File: src/rtl/btn_debounce.sv
// btn_debounce: per-channel button debouncer.
// The raw inputs are synchronized, sampled on each rising edge of the divided
// slow_clk level, and filtered by a four-state FSM per channel that emits
// one-clk press/release pulses.
// Optional auto-repeat while a button is held: define BTN_DEBOUNCE_AUTOREPEAT_EN.
module btn_debounce #(
  parameter int unsigned N_BTN         = 4,
  parameter int unsigned STABLE_CNT    = 3,
  parameter int unsigned REPEAT_START  = 20,
  parameter int unsigned REPEAT_PERIOD = 5
) (
  input  logic             clk,
  input  logic             rst,
  input  logic             slow_clk,
  input  logic [N_BTN-1:0] btn_raw,
  output logic [N_BTN-1:0] btn_level,
  output logic [N_BTN-1:0] press_pulse,
  output logic [N_BTN-1:0] release_pulse,
  output logic             any_press
);

  localparam int unsigned CNT_W = $clog2(STABLE_CNT + 1);

  localparam logic [1:0] S_IDLE        = 2'd0;
  localparam logic [1:0] S_PRESS_CHK   = 2'd1;
  localparam logic [1:0] S_HELD        = 2'd2;
  localparam logic [1:0] S_RELEASE_CHK = 2'd3;

  logic             r_slow_d;
  logic             w_strobe;
  logic [N_BTN-1:0] r_sync1;
  logic [N_BTN-1:0] r_sync2;
  logic [N_BTN-1:0] w_press_nxt;
  logic [N_BTN-1:0] w_release_nxt;
  logic [N_BTN-1:0] w_level_nxt;

  // Sample-rate edge detect and two-flop input synchronizer.
  // slow_d resets high so a slow_clk already high at reset release is not a strobe.
  always_ff @(posedge clk) begin
    if (rst) begin
      r_slow_d <= 1'b1;
      r_sync1  <= '0;
      r_sync2  <= '0;
    end else begin
      r_slow_d <= slow_clk;
      r_sync1  <= btn_raw;
      r_sync2  <= r_sync1;
    end
  end

  assign w_strobe = slow_clk & ~r_slow_d;

  for (genvar g = 0; g < N_BTN; g++) begin : g_ch
    logic [1:0]       r_state;
    logic [1:0]       w_state_nxt;
    logic [CNT_W-1:0] r_cnt;
    logic [CNT_W-1:0] w_cnt_nxt;
    logic [CNT_W-1:0] w_cnt_inc;
    logic             w_hit;
    logic             w_press_c;
    logic             w_release_c;

    // Saturating increment; w_hit marks the sample that completes a stable run.
    assign w_cnt_inc = (r_cnt >= CNT_W'(STABLE_CNT)) ? r_cnt : r_cnt + CNT_W'(1);
    assign w_hit     = (w_cnt_inc == CNT_W'(STABLE_CNT));

    // Channel state and stability counter register.
    always_ff @(posedge clk) begin
      if (rst) begin
        r_state <= S_IDLE;
        r_cnt   <= '0;
      end else begin
        r_state <= w_state_nxt;
        r_cnt   <= w_cnt_nxt;
      end
    end

    // Next-state logic; only strobe cycles move the FSM. IDLE and HELD keep
    // cnt at zero, so the same increment path also covers STABLE_CNT == 1.
    always_comb begin
      w_state_nxt = r_state;
      w_cnt_nxt   = r_cnt;
      w_press_c   = 1'b0;
      w_release_c = 1'b0;
      if (w_strobe) begin
        case (r_state)
          S_IDLE, S_PRESS_CHK: begin
            if (r_sync2[g]) begin
              if (w_hit) begin
                w_state_nxt = S_HELD;
                w_cnt_nxt   = '0;
                w_press_c   = 1'b1;
              end else begin
                w_state_nxt = S_PRESS_CHK;
                w_cnt_nxt   = w_cnt_inc;
              end
            end else begin
              w_state_nxt = S_IDLE;
              w_cnt_nxt   = '0;
            end
          end
          S_HELD, S_RELEASE_CHK: begin
            if (!r_sync2[g]) begin
              if (w_hit) begin
                w_state_nxt = S_IDLE;
                w_cnt_nxt   = '0;
                w_release_c = 1'b1;
              end else begin
                w_state_nxt = S_RELEASE_CHK;
                w_cnt_nxt   = w_cnt_inc;
              end
            end else begin
              w_state_nxt = S_HELD;
              w_cnt_nxt   = '0;
            end
          end
        endcase
      end
    end

`ifdef BTN_DEBOUNCE_AUTOREPEAT_EN
    localparam int unsigned RPT_MAX = (REPEAT_START > REPEAT_PERIOD) ? REPEAT_START
                                                                     : REPEAT_PERIOD;
    localparam int unsigned RPT_W   = $clog2(RPT_MAX + 1);

    logic [RPT_W-1:0] r_rpt;
    logic [RPT_W-1:0] w_rpt_nxt;
    logic [RPT_W-1:0] w_rpt_inc;
    logic [RPT_W-1:0] w_rpt_tgt;
    logic             r_rpt_first;
    logic             w_rpt_first_nxt;
    logic             w_rpt_c;

    // The counter restarts after every repeat pulse, so it never exceeds RPT_MAX.
    assign w_rpt_inc = r_rpt + RPT_W'(1);
    assign w_rpt_tgt = r_rpt_first ? RPT_W'(REPEAT_START) : RPT_W'(REPEAT_PERIOD);

    // Repeat counter register.
    always_ff @(posedge clk) begin
      if (rst) begin
        r_rpt       <= '0;
        r_rpt_first <= 1'b1;
      end else begin
        r_rpt       <= w_rpt_nxt;
        r_rpt_first <= w_rpt_first_nxt;
      end
    end

    // Count held strobes: first repeat after REPEAT_START, then every REPEAT_PERIOD.
    always_comb begin
      w_rpt_nxt       = r_rpt;
      w_rpt_first_nxt = r_rpt_first;
      w_rpt_c         = 1'b0;
      if (r_state != S_HELD) begin
        w_rpt_nxt       = '0;
        w_rpt_first_nxt = 1'b1;
      end else if (w_strobe) begin
        if (r_sync2[g]) begin
          if (w_rpt_inc >= w_rpt_tgt) begin
            w_rpt_nxt       = '0;
            w_rpt_first_nxt = 1'b0;
            w_rpt_c         = 1'b1;
          end else begin
            w_rpt_nxt = w_rpt_inc;
          end
        end else begin
          w_rpt_nxt       = '0;
          w_rpt_first_nxt = 1'b1;
        end
      end
    end

    assign w_press_nxt[g] = w_press_c | w_rpt_c;
`else
    assign w_press_nxt[g] = w_press_c;
`endif
    assign w_release_nxt[g] = w_release_c;
    assign w_level_nxt[g]   = (w_state_nxt == S_HELD) || (w_state_nxt == S_RELEASE_CHK);
  end

`ifndef BTN_DEBOUNCE_AUTOREPEAT_EN
  // Repeat parameters have no function in this build.
  logic w_unused_rpt;
  assign w_unused_rpt = ^{32'(REPEAT_START), 32'(REPEAT_PERIOD)};
`endif

  // Registered outputs: level and pulses change together, one clk after the strobe.
  always_ff @(posedge clk) begin
    if (rst) begin
      btn_level     <= '0;
      press_pulse   <= '0;
      release_pulse <= '0;
      any_press     <= 1'b0;
    end else begin
      btn_level     <= w_level_nxt;
      press_pulse   <= w_press_nxt;
      release_pulse <= w_release_nxt;
      any_press     <= |w_press_nxt;
    end
  end

endmodule

File: config.mk
export PLATFORM = ihp-sg13g2
export DESIGN_NAME = btn_debounce
export DESIGN_NICKNAME = d
export VERILOG_FILES = /design/src/rtl/btn_debounce.sv
export SDC_FILE = /design/constraint.sdc
export NUM_CORES = 1
export LEC_CHECK = 0
export ABC_AREA = 1
export BUFFER_PORTS_ARGS = -buffer_cell sg13g2_buf_2
export CAP_MARGIN = 20
export CORE_AREA = 22 22 91 111
export CTS_CLUSTER_SIZE = 4
export DETAILED_ROUTE_END_ITERATION = 6
export DIE_AREA = 0 0 113 133
export PLACE_DENSITY = 0.65
export SLEW_MARGIN = 40
export SYNTH_ARGS = -nofsm -noshare
export SYNTH_HDL_FRONTEND = slang
export SYNTH_SLANG_ARGS = --single-unit
File: constraint.sdc
create_clock -name clk -period 0.8 [get_ports clk]
set_input_delay 0.08 -clock clk [delete_from_list [all_inputs] [get_ports clk]]
set_output_delay 0.08 -clock clk [all_outputs]
set_load 0.01 [all_outputs]
==> results of run 1 <==
[layer usage]
| layer | part of all wire (%) | up-vias |
|---|---|---|
| Metal2 | 60 | 383 |
| Metal4 | 0.68 | 0 |
| Metal5 | 0 | - |
| Metal3 | 39 | 4 |
| Metal1 | - | 527 |
[through the flow]
step	hold WS, ns	instance area [um2]	util [%]	setup slack, ns
after global placement	0.233	2700	45.2	0.0675
after CTS	0.00463	2840	47.6	0.0373
after floorplan	0.170	2470	-	0.100
after global routing	0.0607	2950	49.4	0.00759
after detailed placement	0.234	2700	45.2	0.0520
final	0.0790	2950	49.4	0.0589
[synth_stat cells, drive strengths merged]
cell | n | share of area, %
dfrbpq | 30 | 65
inv | 16 | 4.3
and2 | 1 | 0.40
nor3 | 3 | 1.2
o21ai | 8 | 3.2
nand2 | 11 | 3.7
tiehi | 1 | 0.32
a21oi | 13 | 5.5
nand3 | 10 | 4.0
nor2b | 9 | 3.6
xor2 | 4 | 2.6
nor2 | 8 | 2.9
nor4 | 4 | 1.9
buf | 3 | 1.4
[area by class of cell]
cell class | instances | area [um2]
Tie cell | 30 | 218
Clock buffer | 9 | 131
Clock inverter | 2 | 10.9
Inverter | 16 | 98.0
Timing Repair Buffer | 33 | 361
Multi-Input combinational cell | 71 | 659
Sequential cell | 30 | 1470
Fill cell | 363 | 3020
[sequential cells by signal (all words and copies together) (netlist names)]
register	count
any_press	1
press_pulse	4
g_ch.r_state	3
release_pulse	4
r_slow_d	1
btn_level	1
r_sync1	4
r_sync2	4
g_ch.r_cnt	8
[power by group through the flow]
stage / Combinational (mW) / Clock (mW) / Sequential (mW)
6_report: 0.109 / 0.768 / 2.06
5_1_grt: 0.122 / 0.848 / 2.06
4_1_cts: 0.0938 / 0.786 / 2.06
3_5_place_dp: 0.0936 / 0 / 2.08
3_3_place_gp: 0.0917 / 0 / 2.08
2_1_floorplan: 0.0605 / 0 / 2.08
[critical path, stage by stage, from the launching register on]
cell and delay [ns]:
dfrbpq_1 0.22, inv_4 0.05, nand3_1 0.06, buf_4 0.11, buf_1 0.07, nand2_1 0.04, a21oi_1 0.07
[cell families after synthesis]
kind of cell	synth area share, %
simple gates	17.7
compound gates	8.67
xor+xnor	2.57
flops	65.0
other cells	0.321
buf+inv	5.70
[how the worst min path moves through the flow]
stage,cells after the start,from,end
global route,3,slow_clk,r_slow_d
finish,3,slow_clk,r_slow_d
floorplan,1,btn_raw[0],r_sync1[0]
detailed placement,2,btn_raw[1],r_sync1[1]
CTS,2,btn_raw[1],r_sync1[1]
global placement,2,btn_raw[1],r_sync1[1]
[timing repair]
| item | in CTS | in global routing |
|---|---|---|
| setup buffers | 0 | 3 |
| endpoints found under the hold margin | 0 | 4 |
| endpoints found under the setup margin | 0 | 6 |
| hold buffers | 0 | 4 |
| gates resized for setup | 0 | 2 |
==> out/results.ini, run 1 <==
[outcome]
outcome=finished, final reports clean

[global_routing]
grt_pass1_wl_um=5590
grt_pass1_vias=913
use_metal3_pct=5.25
top_usage_layer=Metal2
grtUsagemetal4_pct=0
antenna_found_initial=0
metal2_usage_pct=9.73
grt_max_degree=9
grt.overflow.total=0
grt_util_all_layers_pct=3.61

[power_and_ir_drop]
p_sw_share_pct=14.2
p_total_mw=2.93
vdd_drop_max_uv=5190
power_frac_clock_pct=26.2
power_leakage_nw=199
powerDensity_mw_per_mm2=995
p_seq_share_pct=70.1
switching_power_uw=418
power.internal_mw=2.52
p_comb_share_pct=3.7

[yosys]
yosysSeqAreaShare_pct=65.0
ys_ff_latch=30
synth_cell_types=20
syn_inst=121
ys_warn_count=1
synth_area_mm2=0.00226
synth.avg_cell_area_um2=18.7

[drt]
ant_nets=0
routedWlPerCell_um=18.5
drt-initial-drc-count=52
dr_wl_metal4_um=24
detail_route.first_pass.iterations=4
wirelength_um=3540
metal2_length_um=2130
num_vias=914
drc=0
wl_metal3_um=1390
viasPerCell=4.79

[floorplanning]
tapCellCount=0
rows=23
die_area_mm2=0.0150
ios=20
die_w_um=113
die_h_um=133
initial_utilization_pct=37.9
design.core.area_mm2=0.00597

[clock_tree]
cts.sink_count=30
cts_root_buffer=buf_4
clk_pin_slew_worst_paths_ns=0.04
cts-buffers-inserted=9
clock_latency_ns=0.22
tritoncts=done
cts_buffer_depth=2
htree_levels=3

[timing]
fin_crit_sh_pct=92.6
worst_pin_slew_ns=0.172
setup_violations=0
drv_fanout=0
fin_worst_skew_ns=0.00260
hold_viol=0
maxSlewHeadroom_pct=93.1
drv_slew=0
finalSetupTns_ns=0
rsz0062_at_grt=false
period_minus_slack_ns=0.741
max_freq_mhz=1350

[cells_and_area]
final_cells=191
nets=198
drive_above_1_share_pct=21.5
antennaDiodeCount=0
layout_common_cells=dfrbpq_1, tiehi, buf_2
syn2layout_area_growth_pct=30.3

[placement]
dp_hpwl_um=2740
dp.cells=173
place.gp.congestion=0.476
io_buffers=19

[critical_path]
path_class=register to register
crit_end=g_ch[1].r_cnt[1]
reg2regPathDepth=6
crit_start=r_slow_d
cp_max_fo=5
rr_startpoint=r_slow_d
critPathRequiredTime_ns=0.89
worstSetupStartpointType=register
worstPathArrival_ns=0.83
r2r_slack_ns=0.06
crit_path_end_kind=register
reg2reg_to=g_ch[1].r_cnt[1]

[min_path]
hp-class=input port to register

[run]
max_cap_viol_count=0

Note: power is estimated with default switching activity, not from simulation.
==> run 2: changes to the inputs <==
--- a/config.mk
+++ b/config.mk
@@ -5,14 +5,13 @@
 export SDC_FILE = /design/constraint.sdc
 export NUM_CORES = 1
 export LEC_CHECK = 0
-export ABC_AREA = 1
 export BUFFER_PORTS_ARGS = -buffer_cell sg13g2_buf_2
 export CAP_MARGIN = 20
-export CORE_AREA = 22 22 91 111
+export CORE_AREA = 22 22 95 116
 export CTS_CLUSTER_SIZE = 4
 export DETAILED_ROUTE_END_ITERATION = 6
-export DIE_AREA = 0 0 113 133
-export PLACE_DENSITY = 0.65
+export DIE_AREA = 0 0 117 138
+export PLACE_DENSITY = 0.59
 export SLEW_MARGIN = 40
 export SYNTH_ARGS = -nofsm -noshare
 export SYNTH_HDL_FRONTEND = slang
==> out/results.ini, run 2 <==
[drt]
detail_route.first_pass.iterations=4  ; unchanged
ant_nets=0  ; unchanged
drc=0  ; unchanged
viasPerCell=4.63  ; was 4.79
drt-initial-drc-count=54  ; was 52
num_vias=865  ; was 914
wirelength_um=3470  ; was 3540 um
routedWlPerCell_um=18.6  ; was 18.5 um

[run]
max_cap_viol_count=0  ; unchanged

[clock_tree]
cts_buffer_depth=2  ; unchanged
tritoncts=done  ; unchanged
cts-buffers-inserted=9  ; unchanged
htree_levels=3  ; unchanged
cts_root_buffer=buf_4  ; unchanged
cts.sink_count=30  ; unchanged
clk_pin_slew_worst_paths_ns=0.04  ; about the same
clock_latency_ns=0.21  ; was 0.22 ns

[critical_path]
crit_chain=nor2b_2 > buf_2 > buf_2 > nand3_1 > a21oi_1  ; was inv_4 > nand3_1 > buf_4 > buf_1 > nand2_1 > a21oi_1
critPathRequiredTime_ns=0.89  ; about the same
path_delay_family=flip-flops  ; was buffers and inverters
crit_path_end_kind=register  ; unchanged
path_class=register to register  ; unchanged
cp_max_fo=5  ; unchanged
cpMostUsedCell=buf_2
worstSetupStartpointType=register  ; unchanged
worstPathArrival_ns=0.84  ; was 0.83 ns
slowest_delay_ns=0.19  ; was 0.22 ns
worst-path-buf-inv=2  ; was 3
slowest_stage=dfrbpq_2  ; was dfrbpq_1

[cells_and_area]
post-route-util_pct=44.7  ; was 49.4%
layout_common_cells=tiehi, dfrbpq_1, buf_2  ; was dfrbpq_1, tiehi, buf_2
largest_reg_flops=8  ; unchanged
syn2layout_area_growth_pct=31.1  ; was 30.3%
antennaDiodeCount=0  ; unchanged
nFillCells=389  ; was 363
nets=194  ; was 198
drive_above_1_share_pct=19.3  ; was 21.5%
regMostFlops=g_ch.r_cnt  ; unchanged
layout_commonest_cell=tiehi

[yosys]
ys_dominant_reg_cell=dfrbpq_1  ; unchanged
synth_area_leaders=dfrbpq_1, o21ai_1, nand3b_1  ; was dfrbpq_1, a21oi_1, nand3_1
ys_ff_latch=30  ; unchanged
synth.avg_cell_area_um2=20.0  ; was 18.7 um2
synth_area_mm2=0.00224  ; was 0.00226 mm2
synth_cell_types=20  ; unchanged
netlist.area_leader.share_pct=65.5  ; was 65.0%
yosysSeqAreaShare_pct=65.5  ; was 65.0%
ys_warn_count=1  ; unchanged
netlist_top_cells_count=dfrbpq_1, o21ai_1, nand2b_1, nor2b_1  ; was dfrbpq_1, inv_1, a21oi_1, nand2_1, nand3_1
syn_inst=112  ; was 121
yosysMostFrequentCell=dfrbpq_1  ; unchanged
synth_area_leader_cell=dfrbpq_1  ; unchanged

[placement]
place.gp.congestion=0.494  ; was 0.476
io_buffers=19  ; unchanged
dp_slack_ns=-0.00192  ; was 0.0520 ns
dp_hpwl_um=2600  ; was 2740 um

[floorplanning]
design.core.area_mm2=0.00658  ; was 0.00597 mm2
tapCellCount=0  ; unchanged
die_h_um=138  ; was 133 um
initial_utilization_pct=34.1  ; was 37.9%
die_w_um=117  ; was 113 um
ios=20  ; unchanged
die_area_mm2=0.0161  ; was 0.0150 mm2
rows=24  ; was 23

[global_routing]
grt_pass1_wl_um=5740  ; was 5590 um
grt_util_all_layers_pct=3.39  ; was 3.61%
grt.overflow.total=0  ; unchanged
grt_max_degree=9  ; unchanged
antenna_found_initial=0  ; unchanged
grt_pass1_vias=896  ; was 913

[power_and_ir_drop]
p_total_mw=2.91  ; was 2.93 mW
power_leakage_nw=241  ; was 199 nW
powerDensity_mw_per_mm2=989  ; was 995 mW/mm2
vdd_drop_max_uv=5540  ; was 5190 uV

[timing]
maxSlewHeadroom_pct=94.1  ; was 93.1%
fin_crit_sh_pct=93.8  ; was 92.6%
drv_fanout=0  ; unchanged
fin_worst_skew_ns=0.00491  ; was 0.00260 ns
drv_slew=0  ; unchanged
hold_viol=0  ; unchanged
worst_pin_slew_ns=0.149  ; was 0.172 ns
period_minus_slack_ns=0.750  ; was 0.741 ns
setup_ws_ns=0.0498  ; was 0.0589 ns
max_freq_mhz=1330  ; was 1350 MHz
rsz0062_at_grt=true  ; was false
setup_violations=0  ; unchanged

[min_path]
hp-class=input port to register  ; unchanged

[outcome]
outcome=finished, final reports clean  ; unchanged

==> run 2: final timing paths <==
path	start	to	slack (ns)	cells after the start
hold / removal	slow_clk	r_slow_d	0.07	2
hold reg to reg	r_sync1[2]	r_sync2[2]	0.26	1
setup / recovery	r_slow_d	g_ch[1].r_state[1]	0.05	5
setup reg to reg	r_slow_d	g_ch[1].r_state[1]	0.05	5
==> run 2: worst reg2reg max path, stage delays in order, from the launching register on <==
cell and delay, ns:
dfrbpq_2 0.19, nor2b_2 0.09, buf_2 0.11, buf_2 0.08, nand3_1 0.08, a21oi_1 0.07
==> run 2: layout make-up <==
class | count | area, um2 | area share (%)
Clock buffer | 9 | 131 | 4.44
Clock inverter | 2 | 10.9 | 0.370
Inverter | 4 | 21.8 | 0.740
Multi-Input combinational cell | 74 | 720 | 24.5
Sequential cell | 30 | 1470 | 50.0
Tie cell | 30 | 218 | 7.40
Timing Repair Buffer | 38 | 368 | 12.5
==> run 2: through the flow <==
stage	hold slack [ns]	setup TNS (ns)	area [um2]	instances
after detailed placement	0.236	-0.00192	2700	168
after floorplan	0.170	0	2450	141
after global placement	0.234	0	2700	168
after CTS	0.00183	0	2840	179
after global routing	0.0524	-0.0251	2940	187
final	0.0695	0	2940	187
==> run 2: what timing repair did <==
action / in CTS / in global routing
resized for setup: 0 / 2
endpoints found under the setup margin: 0 / 14
setup buffers: 0 / 4
hold buffers: 0 / 4
hold endpoints to repair: 0 / 4
==> run 2: kinds of logic (layout without fill, tap and decap cells) <==
group	Yosys count	count (layout)	synth area share, %
simple gates	54	54	23.1
other cells	1	30	0.324
buf+inv	7	53	2.02
flops	30	30	65.5
xor+xnor	4	4	2.59
compound gates	16	16	6.47
==> run 2: report_power, final <==
| part | total [mW] | switching [mW] | internal (mW) |
|---|---|---|---|
| clock | 0.751 | 0.334 | 0.417 |
| sequential | 2.06 | 0.00820 | 2.05 |
| combinational | 0.103 | 0.0475 | 0.0550 |
==> run 2: layer usage <==
layer / vias to the layer above / track usage, % / routed length (um)
Metal5: - / 0 / 0
Metal4: 0 / 0 / 33
Metal2: 339 / 9.23 / 2150
Metal3: 6 / 4.89 / 1300
Metal1: 520 / - / -
==> run 3: changes to the inputs <==
==> constraint.sdc (replaced) <==
create_clock -name clk -period 0.8 [get_ports clk]
set_input_delay 0.12 -clock clk [delete_from_list [all_inputs] [get_ports clk]]
set_output_delay 0.12 -clock clk [all_outputs]
set_load 0.01 [all_outputs]
==> out/results.ini, run 3 (same netlist as run 2, synthesis figures left out) <==
[floorplanning]
die_w_um=117  ; unchanged
design.core.area_mm2=0.00658  ; unchanged
die_h_um=138  ; unchanged
rows=24  ; unchanged
tapCellCount=0  ; unchanged
initial_utilization_pct=34.1  ; unchanged
ios=20  ; unchanged
die_area_mm2=0.0161  ; unchanged

[cells_and_area]
regMostFlops=g_ch.r_cnt  ; unchanged
syn2layout_area_growth_pct=29.0  ; was 31.1%
layout_common_cells=tiehi, dfrbpq_1, buf_2  ; unchanged
layout_commonest_cell=tiehi  ; unchanged
post-route-util_pct=44.0  ; was 44.7%
nFillCells=415  ; was 389
post-route-cell-area_mm2=0.00289  ; was 0.00294 mm2
antennaDiodeCount=0  ; unchanged
largest_reg_flops=8  ; unchanged
drive_above_1_share_pct=21.5  ; was 19.3%
nets=188  ; was 194

[clock_tree]
ctsHoldBuffers=0  ; unchanged
cts.sink_count=30  ; unchanged
cts_root_buffer=buf_4  ; unchanged
postCtsSetupBuffers=0  ; unchanged
tritoncts=done  ; unchanged
post_cts_resized=0  ; unchanged
cts-buffers-inserted=9  ; unchanged
clock_latency_ns=0.22  ; was 0.21 ns
htree_levels=3  ; unchanged
clk_pin_slew_worst_paths_ns=0.04  ; about the same
cts_buffer_depth=2  ; unchanged

[critical_path]
slowest_stage=dfrbpq_1  ; was dfrbpq_2
crit_path_end_kind=output port  ; was register
crit_chain=buf_1 > buf_2  ; was nor2b_2 > buf_2 > buf_2 > nand3_1 > a21oi_1
worstPathArrival_ns=0.62  ; was 0.84 ns
worst-path-buf-inv=2  ; unchanged
critPathRequiredTime_ns=0.68  ; was 0.89 ns
cp_max_fo=3  ; was 5
path_class=register to output port  ; was register to register
worstSetupStartpointType=register  ; unchanged
slowest_delay_ns=0.20  ; was 0.19 ns
path_delay_family=buffers and inverters  ; was flip-flops

[timing]
max_freq_mhz=1350  ; was 1330 MHz
maxSlewHeadroom_pct=93.8  ; was 94.1%
setup_violations=0  ; unchanged
worst_pin_slew_ns=0.155  ; was 0.149 ns
setup_ws_ns=0.0602  ; was 0.0498 ns
fin_crit_sh_pct=92.5  ; was 93.8%
finalSetupTns_ns=0  ; unchanged
fin_worst_skew_ns=0.00337  ; was 0.00491 ns
drv_fanout=0  ; unchanged
hold_viol=0  ; unchanged
rsz0062_at_grt=true  ; unchanged
drv_slew=0  ; unchanged
period_minus_slack_ns=0.740  ; was 0.750 ns

[placement]
place.gp.congestion=0.492  ; was 0.494
dp_slack_ns=-0.0298  ; was -0.00192 ns
io_buffers=19  ; unchanged
dp_hpwl_um=2610  ; was 2600 um
place_area_mm2=0.00272  ; was 0.00270 mm2

[drt]
wirelength_um=3360  ; was 3470 um
num_vias=861  ; was 865
drc=0  ; unchanged
ant_nets=0  ; unchanged
routedWlPerCell_um=18.6  ; about the same
drt-initial-drc-count=42  ; was 54
detail_route.first_pass.iterations=3  ; was 4
viasPerCell=4.76  ; was 4.63

[power_and_ir_drop]
vdd_drop_max_uv=5450  ; was 5540 uV
powerDensity_mw_per_mm2=1000  ; was 989 mW/mm2
p_total_mw=2.90  ; was 2.91 mW
power_leakage_nw=239  ; was 241 nW

[min_path]
hp-class=input port to register  ; unchanged

[global_routing]
grt_pass1_wl_um=5520  ; was 5740 um
grt_util_all_layers_pct=3.32  ; was 3.39%
grt_pass1_vias=890  ; was 896
grt_max_degree=9  ; unchanged
antenna_found_initial=0  ; unchanged
grt.overflow.total=0  ; unchanged

[outcome]
outcome=finished, final reports clean  ; unchanged

[run]
max_cap_viol_count=0  ; unchanged

[run 3: final timing paths]
path                            to          startpoint  depth (start not counted)  slack [ns]
setup reg to reg  release_pulse[3]            r_slow_d                          4        0.06
setup / recovery      btn_level[1]  g_ch[1].r_state[1]                          2        0.06
hold reg to reg         r_sync2[2]          r_sync1[2]                          1        0.26
hold / removal          r_sync1[1]          btn_raw[1]                          2        0.05
[run 3: per-layer routing]
layer	part of all wire [%]	GRT usage (%)	routed length, um	vias up
Metal2	59	9.23	2000	348
Metal5	0	0	0	-
Metal1	-	-	-	507
Metal3	40	4.65	1330	6
Metal4	0.92	0	31	0
[run 3: stage by stage]
stage                     std cells  hold WS (ns)
after floorplan                 141         0.210
after global placement          170         0.249
after detailed placement        170         0.248
after CTS                       181        0.0454
after global routing            181        0.0302
final                           181        0.0539
[run 3: cell type report]
cell class	instances	area (um2)	area share [%]
flip-flops and latches	30	1480	51.0
multi-input cells	74	735	25.4
repair buffers	32	301	10.4
tie cells	30	218	7.53
clock buffers	9	131	4.52
inverters	4	21.8	0.753
clock inverters	2	10.9	0.376
[run 3: where the power goes]
group / switching (mW) / total (mW) / internal, mW
Clock: 0.334 / 0.751 / 0.417
Sequential: 0.00846 / 2.06 / 2.05
Combinational: 0.0461 / 0.0911 / 0.0450
